===== src/rtl/xsw_ingress_fifo_if.sv =====
// Source-side and switch-side signals of one crossbar ingress buffer.
// slave = the FIFO, master = whatever drives the source and switch sides.
interface xsw_ingress_fifo_if #(
  parameter int DW    = 8,
  parameter int M     = 2,
  parameter int DEPTH = 4
);
  localparam int DSTW = $clog2(M);
  localparam int CW   = $clog2(DEPTH) + 1;

  logic            vld_i;
  logic [DW-1:0]   dat_i;
  logic [DSTW-1:0] dst_i;
  logic            gnt_i;
  logic            vld_o;
  logic [DW-1:0]   dat_o;
  logic [M-1:0]    sw_o;
  logic            gnt_o;
  logic [CW-1:0]   count_o;
  logic [7:0]      drop_cnt_o;

  modport slave (
    input  vld_i, dat_i, dst_i, gnt_o,
    output gnt_i, vld_o, dat_o, sw_o, count_o, drop_cnt_o
  );

  modport master (
    output vld_i, dat_i, dst_i, gnt_o,
    input  gnt_i, vld_o, dat_o, sw_o, count_o, drop_cnt_o
  );
endinterface


===== src/rtl/xsw_ingress_fifo.sv =====
// Per-input crossbar ingress FIFO: buffers (data, dst) beats and presents the
// head as vld + data + one-hot route; out-of-range destinations are dropped and counted.
module xsw_ingress_fifo #(
  parameter int DW    = 8,
  parameter int M     = 2,
  parameter int DEPTH = 4
) (
  input  logic               clk,
  input  logic               rst,
  xsw_ingress_fifo_if.slave  bus
);
  localparam int DSTW = $clog2(M);
  localparam int AW   = $clog2(DEPTH);
  localparam int CW   = AW + 1;

  logic [DW-1:0]   dat_mem_q [DEPTH];
  logic [DSTW-1:0] dst_mem_q [DEPTH];

  logic [AW-1:0] wr_ptr_q, wr_ptr_d;
  logic [AW-1:0] rd_ptr_q, rd_ptr_d;
  logic [CW-1:0] count_q, count_d;
  logic [7:0]    drop_q, drop_d;

  logic full, empty, in_range, acc, push, drop, pop;

  assign full     = (count_q == CW'(DEPTH));
  assign empty    = (count_q == '0);
  assign in_range = (int'(bus.dst_i) < M);
  // gnt_i depends only on state, so no gnt_o -> gnt_i path exists
  assign acc      = bus.vld_i & ~full;
  assign push     = acc & in_range;
  assign drop     = acc & ~in_range;
  assign pop      = ~empty & bus.gnt_o;

  always_comb begin
    wr_ptr_d = wr_ptr_q;
    rd_ptr_d = rd_ptr_q;
    count_d  = count_q;
    drop_d   = drop_q;
    if (push) wr_ptr_d = wr_ptr_q + AW'(1);
    if (pop)  rd_ptr_d = rd_ptr_q + AW'(1);
    case ({push, pop})
      2'b10:   count_d = count_q + CW'(1);
      2'b01:   count_d = count_q - CW'(1);
      default: count_d = count_q;
    endcase
    if (drop && (drop_q != 8'hFF)) drop_d = drop_q + 8'd1;
  end

  always_ff @(posedge clk or posedge rst) begin
    if (rst) begin
      wr_ptr_q <= '0;
      rd_ptr_q <= '0;
      count_q  <= '0;
      drop_q   <= '0;
    end else begin
      wr_ptr_q <= wr_ptr_d;
      rd_ptr_q <= rd_ptr_d;
      count_q  <= count_d;
      drop_q   <= drop_d;
    end
  end

  // Storage needs no reset: every read of it is masked by empty.
  always_ff @(posedge clk) begin
    if (push) begin
      dat_mem_q[wr_ptr_q] <= bus.dat_i;
      dst_mem_q[wr_ptr_q] <= bus.dst_i;
    end
  end

  always_comb begin
    bus.sw_o = '0;
    for (int k = 0; k < M; k++)
      bus.sw_o[k] = ~empty && (dst_mem_q[rd_ptr_q] == DSTW'(k));
  end

  assign bus.gnt_i      = ~full;
  assign bus.vld_o      = ~empty;
  assign bus.dat_o      = empty ? '0 : dat_mem_q[rd_ptr_q];
  assign bus.count_o    = count_q;
  assign bus.drop_cnt_o = drop_q;
endmodule


===== src/flat_wrapper.sv =====
// flat-port wrapper written by rule: the top's interface ports become plain ports
module xsw_ingress_fifo_flat 
#(
  parameter int DW    = 8,
  parameter int M     = 2,
  parameter int DEPTH = 4
)
  (clk, rst, bus_vld_i, bus_dat_i, bus_dst_i, bus_gnt_o, bus_gnt_i, bus_vld_o, bus_dat_o, bus_sw_o, bus_count_o, bus_drop_cnt_o);
  xsw_ingress_fifo_if #(.DW(DW), .M(M), .DEPTH(DEPTH)) bus_i ();
  input  logic clk;
  input  logic rst;
  input wire logic [$bits(bus_i.vld_i)-1:0] bus_vld_i;
  input wire logic [$bits(bus_i.dat_i)-1:0] bus_dat_i;
  input wire logic [$bits(bus_i.dst_i)-1:0] bus_dst_i;
  input wire logic [$bits(bus_i.gnt_o)-1:0] bus_gnt_o;
  output wire logic [$bits(bus_i.gnt_i)-1:0] bus_gnt_i;
  output wire logic [$bits(bus_i.vld_o)-1:0] bus_vld_o;
  output wire logic [$bits(bus_i.dat_o)-1:0] bus_dat_o;
  output wire logic [$bits(bus_i.sw_o)-1:0] bus_sw_o;
  output wire logic [$bits(bus_i.count_o)-1:0] bus_count_o;
  output wire logic [$bits(bus_i.drop_cnt_o)-1:0] bus_drop_cnt_o;
  assign bus_i.vld_i = bus_vld_i;
  assign bus_i.dat_i = bus_dat_i;
  assign bus_i.dst_i = bus_dst_i;
  assign bus_i.gnt_o = bus_gnt_o;
  assign bus_gnt_i = bus_i.gnt_i;
  assign bus_vld_o = bus_i.vld_o;
  assign bus_dat_o = bus_i.dat_o;
  assign bus_sw_o = bus_i.sw_o;
  assign bus_count_o = bus_i.count_o;
  assign bus_drop_cnt_o = bus_i.drop_cnt_o;
  xsw_ingress_fifo #(.DW(DW), .M(M), .DEPTH(DEPTH)) u_core (.clk(clk), .rst(rst), .bus(bus_i));
endmodule

===== config.mk =====
export PLATFORM = ihp-sg13g2
export DESIGN_NAME = xsw_ingress_fifo_flat
export DESIGN_NICKNAME = d
export VERILOG_FILES = /design/src/rtl/xsw_ingress_fifo_if.sv /design/src/rtl/xsw_ingress_fifo.sv /design/src/flat_wrapper.sv
export SDC_FILE = /design/constraint.sdc
export NUM_CORES = 1
export LEC_CHECK = 0
export BUFFER_PORTS_ARGS = -buffer_cell sg13g2_buf_2
export CORE_MARGIN = 24
export CORE_UTILIZATION = 56
export CTS_CLUSTER_SIZE = 5
export DETAILED_ROUTE_END_ITERATION = 6
export PLACE_DENSITY_LB_ADDON = 0.05
export SLEW_MARGIN = 5
export SYNTH_ARGS = -nofsm -noshare
export SYNTH_HDL_FRONTEND = slang
export SYNTH_SLANG_ARGS = --single-unit
export TNS_END_PERCENT = 30

===== constraint.sdc =====
create_clock -name clk -period 1.16 [get_ports clk]
set_input_delay 0.058 -clock clk [delete_from_list [all_inputs] [get_ports clk]]
set_output_delay 0.058 -clock clk [all_outputs]
set_load 0.005 [all_outputs]

==> results of run 1 <==
[layout make-up]
cell class              instances  share of cell area [%]
clock buffers                   9                   2.921
clock inverters                 5                  0.6085
inverters                       6                  0.7708
multi-input cells              90                   32.01
flip-flops and latches         43                   47.14
tie cells                      44                   7.140
repair buffers                 46                   9.412
[registers in the layout, summed over array words and instances (netlist names)]
register,count
u_core.wr_ptr_q,2
u_core.dst_mem_q,4
u_core.rd_ptr_q,2
u_core.bus.count_o,3
u_core.dat_mem_q,32
[logic make-up after synthesis]
logic type | Yosys count
AND/OR/NAND/NOR | 33
XOR/XNOR | 5
buffers and inverters | 22
flip-flops | 43
AO/OA/AOI/OAI | 6
other | 2
multiplexers | 46
[worst paths after layout]
kind | start | end | slack, ns
max | u_core.bus.count_o[1] | u_core.dat_mem_q[3][0] | 0.04
min | bus_dat_i[4] | u_core.dat_mem_q[3][4] | 0.04
max reg2reg | u_core.bus.count_o[1] | u_core.dat_mem_q[3][0] | 0.04
min reg2reg | u_core.dat_mem_q[0][0] | u_core.dat_mem_q[0][0] | 0.32
max in group asynchronous | rst | u_core.wr_ptr_q[1] | 0.94
min in group asynchronous | rst | u_core.bus.count_o[1] | 0.19
[cells in the mapped netlist, types with 2 or more instances]
cell type / n
dfrbpq_1: 43
mux2_1: 37
buf_1: 11
and2_1: 10
mux4_1: 9
nor3_1: 7
inv_1: 6
nor2_1: 6
xnor2_1: 5
buf_4: 4
o21ai_1: 4
nand2_1: 2
nand3_1: 2
nor2b_1: 2
or2_1: 2
[power groups by stage]
stage	combinational, mW	clock (mW)	sequential (mW)
after floorplan	1.44	0	3.26
after global placement	2.01	0	3.31
after detailed placement	2.06	0	3.35
after CTS	2.08	0.654	3.32
after global routing	2.30	0.718	3.38
final	2.09	0.636	3.32
[what timing repair did]
action | 4_1_cts | 5_1_grt
setup buffers | 0 | 3
pin swaps | 0 | 1
gates resized for setup | 3 | 9
setup endpoints to repair | 12 | 43
[metrics by stage]
stage / total power, mW / instance area (sq um) / hold WS (ns)
floorplan: 4.691 / 4037 / 0.1872
global placement: 5.323 / 4264 / 0.2735
detailed placement: 5.413 / 4264 / 0.2755
CTS: 6.060 / 4427 / 0.02882
global route: 6.393 / 4473 / 0.01384
finish: 6.041 / 4473 / 0.03775
[layer usage]
metal	vias up	wire length (um)	GRT usage (%)	share of wire (%)
Metal4	0	91	0	1.4
Metal1	709	-	-	-
Metal2	608	3293	13.13	52
Metal3	14	2962	8.609	47
Metal5	-	0	0	0
[layout by cell type, fill, tap and decap left out, types with 8 or more instances in the layout]
| master | count |
|---|---|
| dfrbpq_1 | 42 |
| inv_1 | 10 |
| tiehi | 36 |
| tielo | 8 |
| mux2_1 | 37 |
| mux4_1 | 9 |
| buf_2 | 36 |
| buf_4 | 12 |
| and2_1 | 10 |
[critical path, cell delays in order, from the launching register on]
cell and delay [ns]:
dfrbpq_1 0.20, or2_1 0.09, o21ai_1 0.17, nor3_1 0.19, buf_4 0.19, mux2_1 0.17
==> impl_metrics.tcl, run 1 <==
set metrics [dict create \
    chipHeight_um 129.6 \
    start_util_pct 60.50 \
    stdcell_count 243 \
    startpoint_type "flip-flop" \
    routed_wl_um 6347 \
    fin_util_pct 72.50 \
    drive_above_1_share_pct 20.58 \
    diodes 0 \
    synth_comb_area_leader "multiplexers" \
    track_usage_pct 5.310 \
    die_area_sq_mm 0.01681 \
    path_clk_slew_ns 0.05 \
    grt_max_degree 9 \
    hold_viol 0 \
    nets 253 \
    synth_largest_area_cell "dfrbpq_1" \
    min_path_cells 2 \
    cts_tree "built" \
    grt_pass1_vias 1429 \
    clkLatencyLatePin_ns 0.23 \
    drc 0 \
    detail_route.vias_per_cell 5.477 \
    yosysWarnings 1 \
    hold_class "primary input to flip-flop" \
    dpl.hpwl_um 4878 \
    fin_skew_ns 0.009894 \
    setup_slack_ns 0.03876 \
    ys_top_cells_by_area "dfrbpq_1 56%, mux2_1 18%, mux4_1 9.2%, and2_1 2.4%, buf_1 2.1%" \
    fin_tns_setup_ns 0 \
    relSlewSlack_pct 87.85 \
    cts_buffers 9 \
    cellLeakagePower_nw 134.0 \
    grt.overflow.total 0 \
    setup-violations-final 0 \
    rsz0062_at_grt "true" \
    synth_xor_area_share_pct 1.945 \
    rows 20 \
    gp_congestion 0.4944 \
    antenna_found_initial 0 \
    critPathArrivalTime_ns 1.23 \
    p_int_mw 4.648 \
    place_inst 226 \
    syn_to_final_growth_pct 19.83 \
    p_sw_share_pct 23.06 \
    synthMuxAreaShare_pct 27.18 \
    drv_fanout 0 \
    clock-sinks 43 \
    ys_types 22 \
    slew_viol_final 0 \
    ir_worst_vdd_uv 7625 \
    pre_cts_slack_ns -0.01919 \
    yosys_most_used_dff "dfrbpq_1" \
    p_comb_share_pct 34.5 \
    wire_per_inst_um 26.12 \
    critical_path_class "flip-flop to flip-flop" \
    nFillCells 268 \
    p_per_area_mw_per_mm2 1351 \
    fp.dieW_um 129.6 \
    tightest_slew_ns 0.3047 \
    netlist_instances 157 \
    vias 1331 \
    nWellTaps 0 \
    synth.avg_cell_area_sq_um 23.77 \
    cap_violations 0 \
    ctsHtreeMaxLevel 3 \
    multi_input_area_sq_mm 0.001432 \
    synth_area_sq_mm 0.003732 \
    io_pins 36 \
    synth-compound-area-share_pct 1.556 \
    clockBufferDepth 2 \
    grt_first_pass_wirelength_um 9835 \
    drtPass1Iterations 4 \
    synth-simple-area-share_pct 7.681 \
    worstSetupEndpointType "flip-flop" \
    power_switching_mw 1.393 \
    status "finished, final reports clean" \
    drt_iter0_markers 36 \
    seqCellArea_sq_mm 0.002108 \
    layout_min_cycle_time_ns 1.121 \
    ys_seq_area_share_pct 56.44 \
    pwr-share-clk_pct 10.5 \
    worstPathRequired_ns 1.27 \
    post-route-period-util_pct 96.66 \
    ant_nets 0 \
    yosysTopAreaCellShare_pct 56.44 \
    sequentialPowerShare_pct 54.9 \
    fp.coreArea_sq_mm 0.006169 \
    max_freq_mhz 891.9 \
    reg2reg_depth 5 \
    synth_seq_cells 43 \
    critPathMaxFanout 7 \
    ctsHoldBuffers 0 \
    ctsRootBufferMaster "buf_4" \
    io_buffers 27 \
]
No activity file was read; power rests on OpenSTA's default activity.
==> inputs of run 2 (changes only) <==
--- a/config.mk
+++ b/config.mk
@@ -7,7 +7,7 @@
 export LEC_CHECK = 0
 export BUFFER_PORTS_ARGS = -buffer_cell sg13g2_buf_2
 export CORE_MARGIN = 24
-export CORE_UTILIZATION = 56
+export CORE_UTILIZATION = 58
 export CTS_CLUSTER_SIZE = 5
 export DETAILED_ROUTE_END_ITERATION = 6
 export PLACE_DENSITY_LB_ADDON = 0.05
==> constraint.sdc (replaced) <==
create_clock -name clk -period 1.4 [get_ports clk]
set_input_delay 0.07 -clock clk [delete_from_list [all_inputs] [get_ports clk]]
set_output_delay 0.07 -clock clk [all_outputs]
set_load 0.005 [all_outputs]
==> impl_metrics.tcl, run 2 (same netlist as run 1, synthesis figures left out) <==
set metrics [dict create \
    grt_pass1_vias 1461 \
    grt.overflow.total 0 \
    io_buffers 27 \
    syn_to_final_growth_pct 18.18 \
    path_cells "inv_1 -> o21ai_1 -> nor3_1 -> buf_1 -> mux2_1" \
    cap_violations 0 \
    antenna_found_initial 0 \
    largest_reg_flops 32 \
    ir_worst_vdd_uv 10250 \
    clock-sinks 43 \
    setup-violations-final 0 \
    fp.coreArea_sq_mm 0.006060 \
    nWellTaps 0 \
    gp_congestion 0.4812 \
    dpl.hpwl_um 5013 \
    tightest_slew_ns 0.2838 \
    slew_viol_final 0 \
    drv_fanout 0 \
    critical_path_class "flip-flop to flip-flop" \
    grt_first_pass_wirelength_um 9799 \
    chipHeight_um 128.2 \
    vias 1337 \
    hp-start "bus_dat_i[6]" \
    crit_start "u_core.bus.count_o[2]" \
    fin_worst_hold_slack_ns 0.05511 \
    p_int_mw 3.809 \
    worstPathRequired_ns 1.51 \
    cts_buffers 9 \
    wl_metal4_um 57 \
    top_register "u_core.dat_mem_q" \
    grt_max_degree 9 \
    drive_above_1_share_pct 15.55 \
    cts_tree "built" \
    pwr-share-clk_pct 10.4 \
    ant_nets 0 \
    clockBufferDepth 2 \
    fin_tns_setup_ns 0 \
    startpoint_type "flip-flop" \
    wl_metal3_um 2707 \
    final_cell_mix "43 x dfrbpq_1, 37 x mux2_1, 36 x tiehi" \
    layout_min_cycle_time_ns 1.222 \
    nFillCells 256 \
    ctsHoldBuffers 0 \
    status "finished, final reports clean" \
    path_clk_slew_ns 0.04 \
    wire_per_inst_um 26.19 \
    rows 20 \
    worstSetupEndpointType "flip-flop" \
    start_util_pct 61.59 \
    r2r_start "u_core.bus.count_o[2]" \
    power_switching_mw 1.133 \
    hold_class "primary input to flip-flop" \
    mostFrequentLayoutCell "dfrbpq_1" \
    critical_path.max_stage_delay_ns 0.25 \
    io_pins 36 \
    ctsHtreeMaxLevel 3 \
    fp.dieW_um 128.2 \
    relSlewSlack_pct 88.68 \
    p_comb_share_pct 33.3 \
    cellLeakagePower_nw 131.7 \
    die_area_sq_mm 0.01644 \
    max_freq_mhz 818.2 \
    nets 248 \
    drt-metal2-wl_um 3469 \
    postCtsSetupBuffers 0 \
    drt_iter0_markers 73 \
    rsz0062_at_grt "false" \
    cts_resized 0 \
    clkLatencyLatePin_ns 0.23 \
    sequentialPowerShare_pct 56.3 \
    critPathArrivalTime_ns 1.33 \
    p_sw_share_pct 22.93 \
    p_per_area_mw_per_mm2 1121 \
    diodes 0 \
    hold_viol 0 \
    routed_wl_um 6234 \
    detail_route.vias_per_cell 5.618 \
    critPathMaxFanout 8 \
    fin_skew_ns 0.003615 \
    ctsRootBufferMaster "buf_4" \
    track_usage_pct 5.617 \
    power_mw 4.943 \
    post-route-period-util_pct 87.30 \
    drc 0 \
    drtPass1Iterations 4 \
    slowest_stage "dfrbpq_1" \
]
-- run 2: changes by cell type in the layout (fill, tap and decap cells not counted) --
cell / before / now
buf_1: 7 / 13
buf_2: 36 / 27
buf_4: 12 / 9
buf_8: 0 / 1
dfrbpq_1: 42 / 43
dfrbpq_2: 1 / 0
inv_1: 10 / 11
inv_2: 1 / 0
-- run 2: final cells by class --
type                            instances  area, sq um  area share (%)
Clock buffer                            9        130.6           2.962
Timing Repair Buffer                   41        362.9           8.227
Sequential cell                        43         2107           47.76
Inverter                                6        32.66          0.7404
Clock inverter                          5        27.22          0.6170
Multi-Input combinational cell         90         1432           32.46
Tie cell                               44        319.3           7.240
-- run 2: power groups by stage --
stage	registers [mW]	logic, mW	clock network, mW
floorplan	2.70	1.19	0
global placement	2.78	1.63	0
detailed placement	2.81	1.67	0
CTS	2.79	1.68	0.526
global route	2.84	1.81	0.572
finish	2.78	1.64	0.515
-- run 2: path summary, 6_finish.rpt --
| check | cells after the start | slack (ns) | to |
|---|---|---|---|
| max | 5 | 0.18 | u_core.dat_mem_q[3][7] |
| min | 2 | 0.06 | u_core.dat_mem_q[2][6] |
| max reg2reg | 5 | 0.18 | u_core.dat_mem_q[3][7] |
| min reg2reg | 1 | 0.32 | u_core.dat_mem_q[2][6] |
| min in group asynchronous | 2 | 0.20 | u_core.rd_ptr_q[0] |
| max in group asynchronous | 2 | 1.18 | u_core.bus.count_o[2] |
-- run 2: per-layer routing --
metal   GRT usage (%)  vias up  share of wire [%]
Metal5              0        -                  0
Metal4        0.08636        0               0.91
Metal2          14.34      615                 56
Metal1              -      702                  -
Metal3          8.724       20                 43
-- run 2: critical path: cells and delay by family, from the launching register on --
kind | cells | cell delay [ns]
AO/OA/AOI/OAI | 1 | 0.17
buffers and inverters | 2 | 0.31
flip-flops | 1 | 0.25
multiplexers | 1 | 0.21
AND/OR/NAND/NOR | 1 | 0.16
-- run 2: through the flow --
step           setup slack, ns  utilization, %  cell area (sq um)  instances
5_1_grt                0.04567           72.78               4411        238
3_3_place_gp            0.2488           70.18               4253        224
3_5_place_dp            0.1841           70.18               4253        224
4_1_cts                 0.1729           72.78               4411        238
2_1_floorplan           0.3849               -               4037        199
6_report                0.1779           72.78               4411        238
==> inputs of run 3 (changes only) <==
--- a/config.mk
+++ b/config.mk
@@ -6,8 +6,9 @@
 export NUM_CORES = 1
 export LEC_CHECK = 0
 export BUFFER_PORTS_ARGS = -buffer_cell sg13g2_buf_2
-export CORE_MARGIN = 24
+export CORE_MARGIN = 17
 export CORE_UTILIZATION = 58
+export CTS_CLUSTER_DIAMETER = 120
 export CTS_CLUSTER_SIZE = 5
 export DETAILED_ROUTE_END_ITERATION = 6
 export PLACE_DENSITY_LB_ADDON = 0.05
@@ -15,4 +16,4 @@
 export SYNTH_ARGS = -nofsm -noshare
 export SYNTH_HDL_FRONTEND = slang
 export SYNTH_SLANG_ARGS = --single-unit
-export TNS_END_PERCENT = 30
+export TNS_END_PERCENT = 10
==> impl_metrics.tcl, run 3 (same netlist as run 1, synthesis figures left out) <==
set metrics [dict create \
    clkLatencyLatePin_ns 0.23 \
    drt_iter0_markers 50 \
    clock-sinks 43 \
    layout_min_cycle_time_ns 1.244 \
    placed_area_sq_mm 0.004240 \
    hp-start "bus_gnt_o" \
    cts_resized 0 \
    grt_pass1_vias 1440 \
    setup_slack_ns 0.1565 \
    slew_viol_final 0 \
    path_clk_slew_ns 0.05 \
    fin_util_pct 73.04 \
    max_freq_mhz 804.2 \
    critPathMaxFanout 8 \
    vias 1267 \
    dpl.hpwl_um 4535 \
    fp.dieW_um 114.2 \
    grt.overflow.total 0 \
    drtPass1Iterations 4 \
    detail_route.vias_per_cell 5.324 \
    tightest_slew_ns 0.2770 \
    postCtsSetupBuffers 0 \
    ctsRootBufferMaster "buf_4" \
    drive_above_1_share_pct 16.39 \
    status "finished, final reports clean" \
    worstPathRequired_ns 1.52 \
    chipHeight_um 114.2 \
    clockBufferDepth 2 \
    rsz0062_at_grt "false" \
    gp_congestion 0.4915 \
    rrSetupSlack_ns 0.16 \
    io_pins 36 \
    grt_max_degree 9 \
    cts_buffers 9 \
    drv_fanout 0 \
    fin_worst_hold_slack_ns 0.03686 \
    ctsHtreeMaxLevel 3 \
    place_inst 224 \
    ir_worst_vdd_uv 11350 \
    post-route-period-util_pct 88.82 \
    critPathArrivalTime_ns 1.36 \
    worstHoldEndpoint "u_core.rd_ptr_q[0]" \
    pre_cts_slack_ns 0.1625 \
    nWellTaps 0 \
    fin_skew_ns 0.003892 \
    setup-violations-final 0 \
    hold_viol 0 \
    critical_path_class "flip-flop to flip-flop" \
    worstSetupEndpointType "flip-flop" \
    syn_to_final_growth_pct 17.89 \
    final_cell_mix "42 x dfrbpq_1, 37 x mux2_1, 36 x tiehi" \
    relSlewSlack_pct 88.95 \
    startpoint_type "flip-flop" \
    track_usage_pct 6.960 \
    ctsHoldBuffers 0 \
    routed_wl_um 6014 \
    wire_per_inst_um 25.27 \
    fp.coreArea_sq_mm 0.006024 \
    min_path_cells 3 \
    cts_tree "built" \
    crit_start "u_core.bus.count_o[2]" \
    fin_tns_setup_ns 0 \
    die_area_sq_mm 0.01305 \
    cellLeakagePower_nw 128.6 \
    p_per_area_mw_per_mm2 1120 \
    rr_endpoint "u_core.dat_mem_q[1][3]" \
    rows 20 \
    cap_violations 0 \
    start_util_pct 61.96 \
    io_buffers 27 \
    stdcell_area_sq_mm 0.004400 \
    ant_nets 0 \
    hold_class "primary input to flip-flop" \
    antenna_found_initial 0 \
    mostFrequentLayoutCell "dfrbpq_1" \
    diodes 0 \
    r2r_start "u_core.bus.count_o[2]" \
    grt_first_pass_wirelength_um 9496 \
    largest_reg_flops 32 \
    stdcell_count 238 \
    drc 0 \
    nets 248 \
    reg2reg_depth 5 \
    top_register "u_core.dat_mem_q" \
    power_mw 4.929 \
]
-- run 3: cell type report --
type / instances / area [sq um]
tie cells: 44 / 319.3
clock buffers: 9 / 130.6
multi-input cells: 90 / 1432
flip-flops and latches: 43 / 2108
inverters: 6 / 32.66
clock inverters: 5 / 27.22
repair buffers: 41 / 350.2
fillers: 261 / 1624
-- run 3: how the worst max path moves through the flow --
stage                                        end  slack (ns)  cells after the start
after floorplan           u_core.dat_mem_q[3][0]        0.38                      5
after global placement    u_core.dat_mem_q[1][2]        0.19                      5
after detailed placement  u_core.dat_mem_q[1][6]        0.16                      5
after CTS                           bus_dat_o[0]        0.04                      4
after global routing      u_core.dat_mem_q[1][0]        0.07                      5
final                     u_core.dat_mem_q[1][3]        0.16                      5
-- run 3: power by group --
| group | switching (mW) | internal [mW] | total (mW) |
|---|---|---|---|
| Clock | 0.281 | 0.247 | 0.528 |
| Sequential | 0.262 | 2.51 | 2.78 |
| Combinational | 0.589 | 1.04 | 1.63 |
-- run 3: worst max-delay path, stage by stage (launching register included) --
cell and delay [ns]:
dfrbpq_1 0.24, inv_1 0.07, o21ai_1 0.16, nor3_1 0.16, buf_1 0.27, mux2_1 0.22
-- run 3: metal layers --
layer / track usage [%] / vias to the layer above / routed length, um
Metal1: - / 699 / -
Metal2: 17.51 / 557 / 3354
Metal3: 11.08 / 11 / 2608
Metal4: 0 / 0 / 52
Metal5: 0 / - / 0
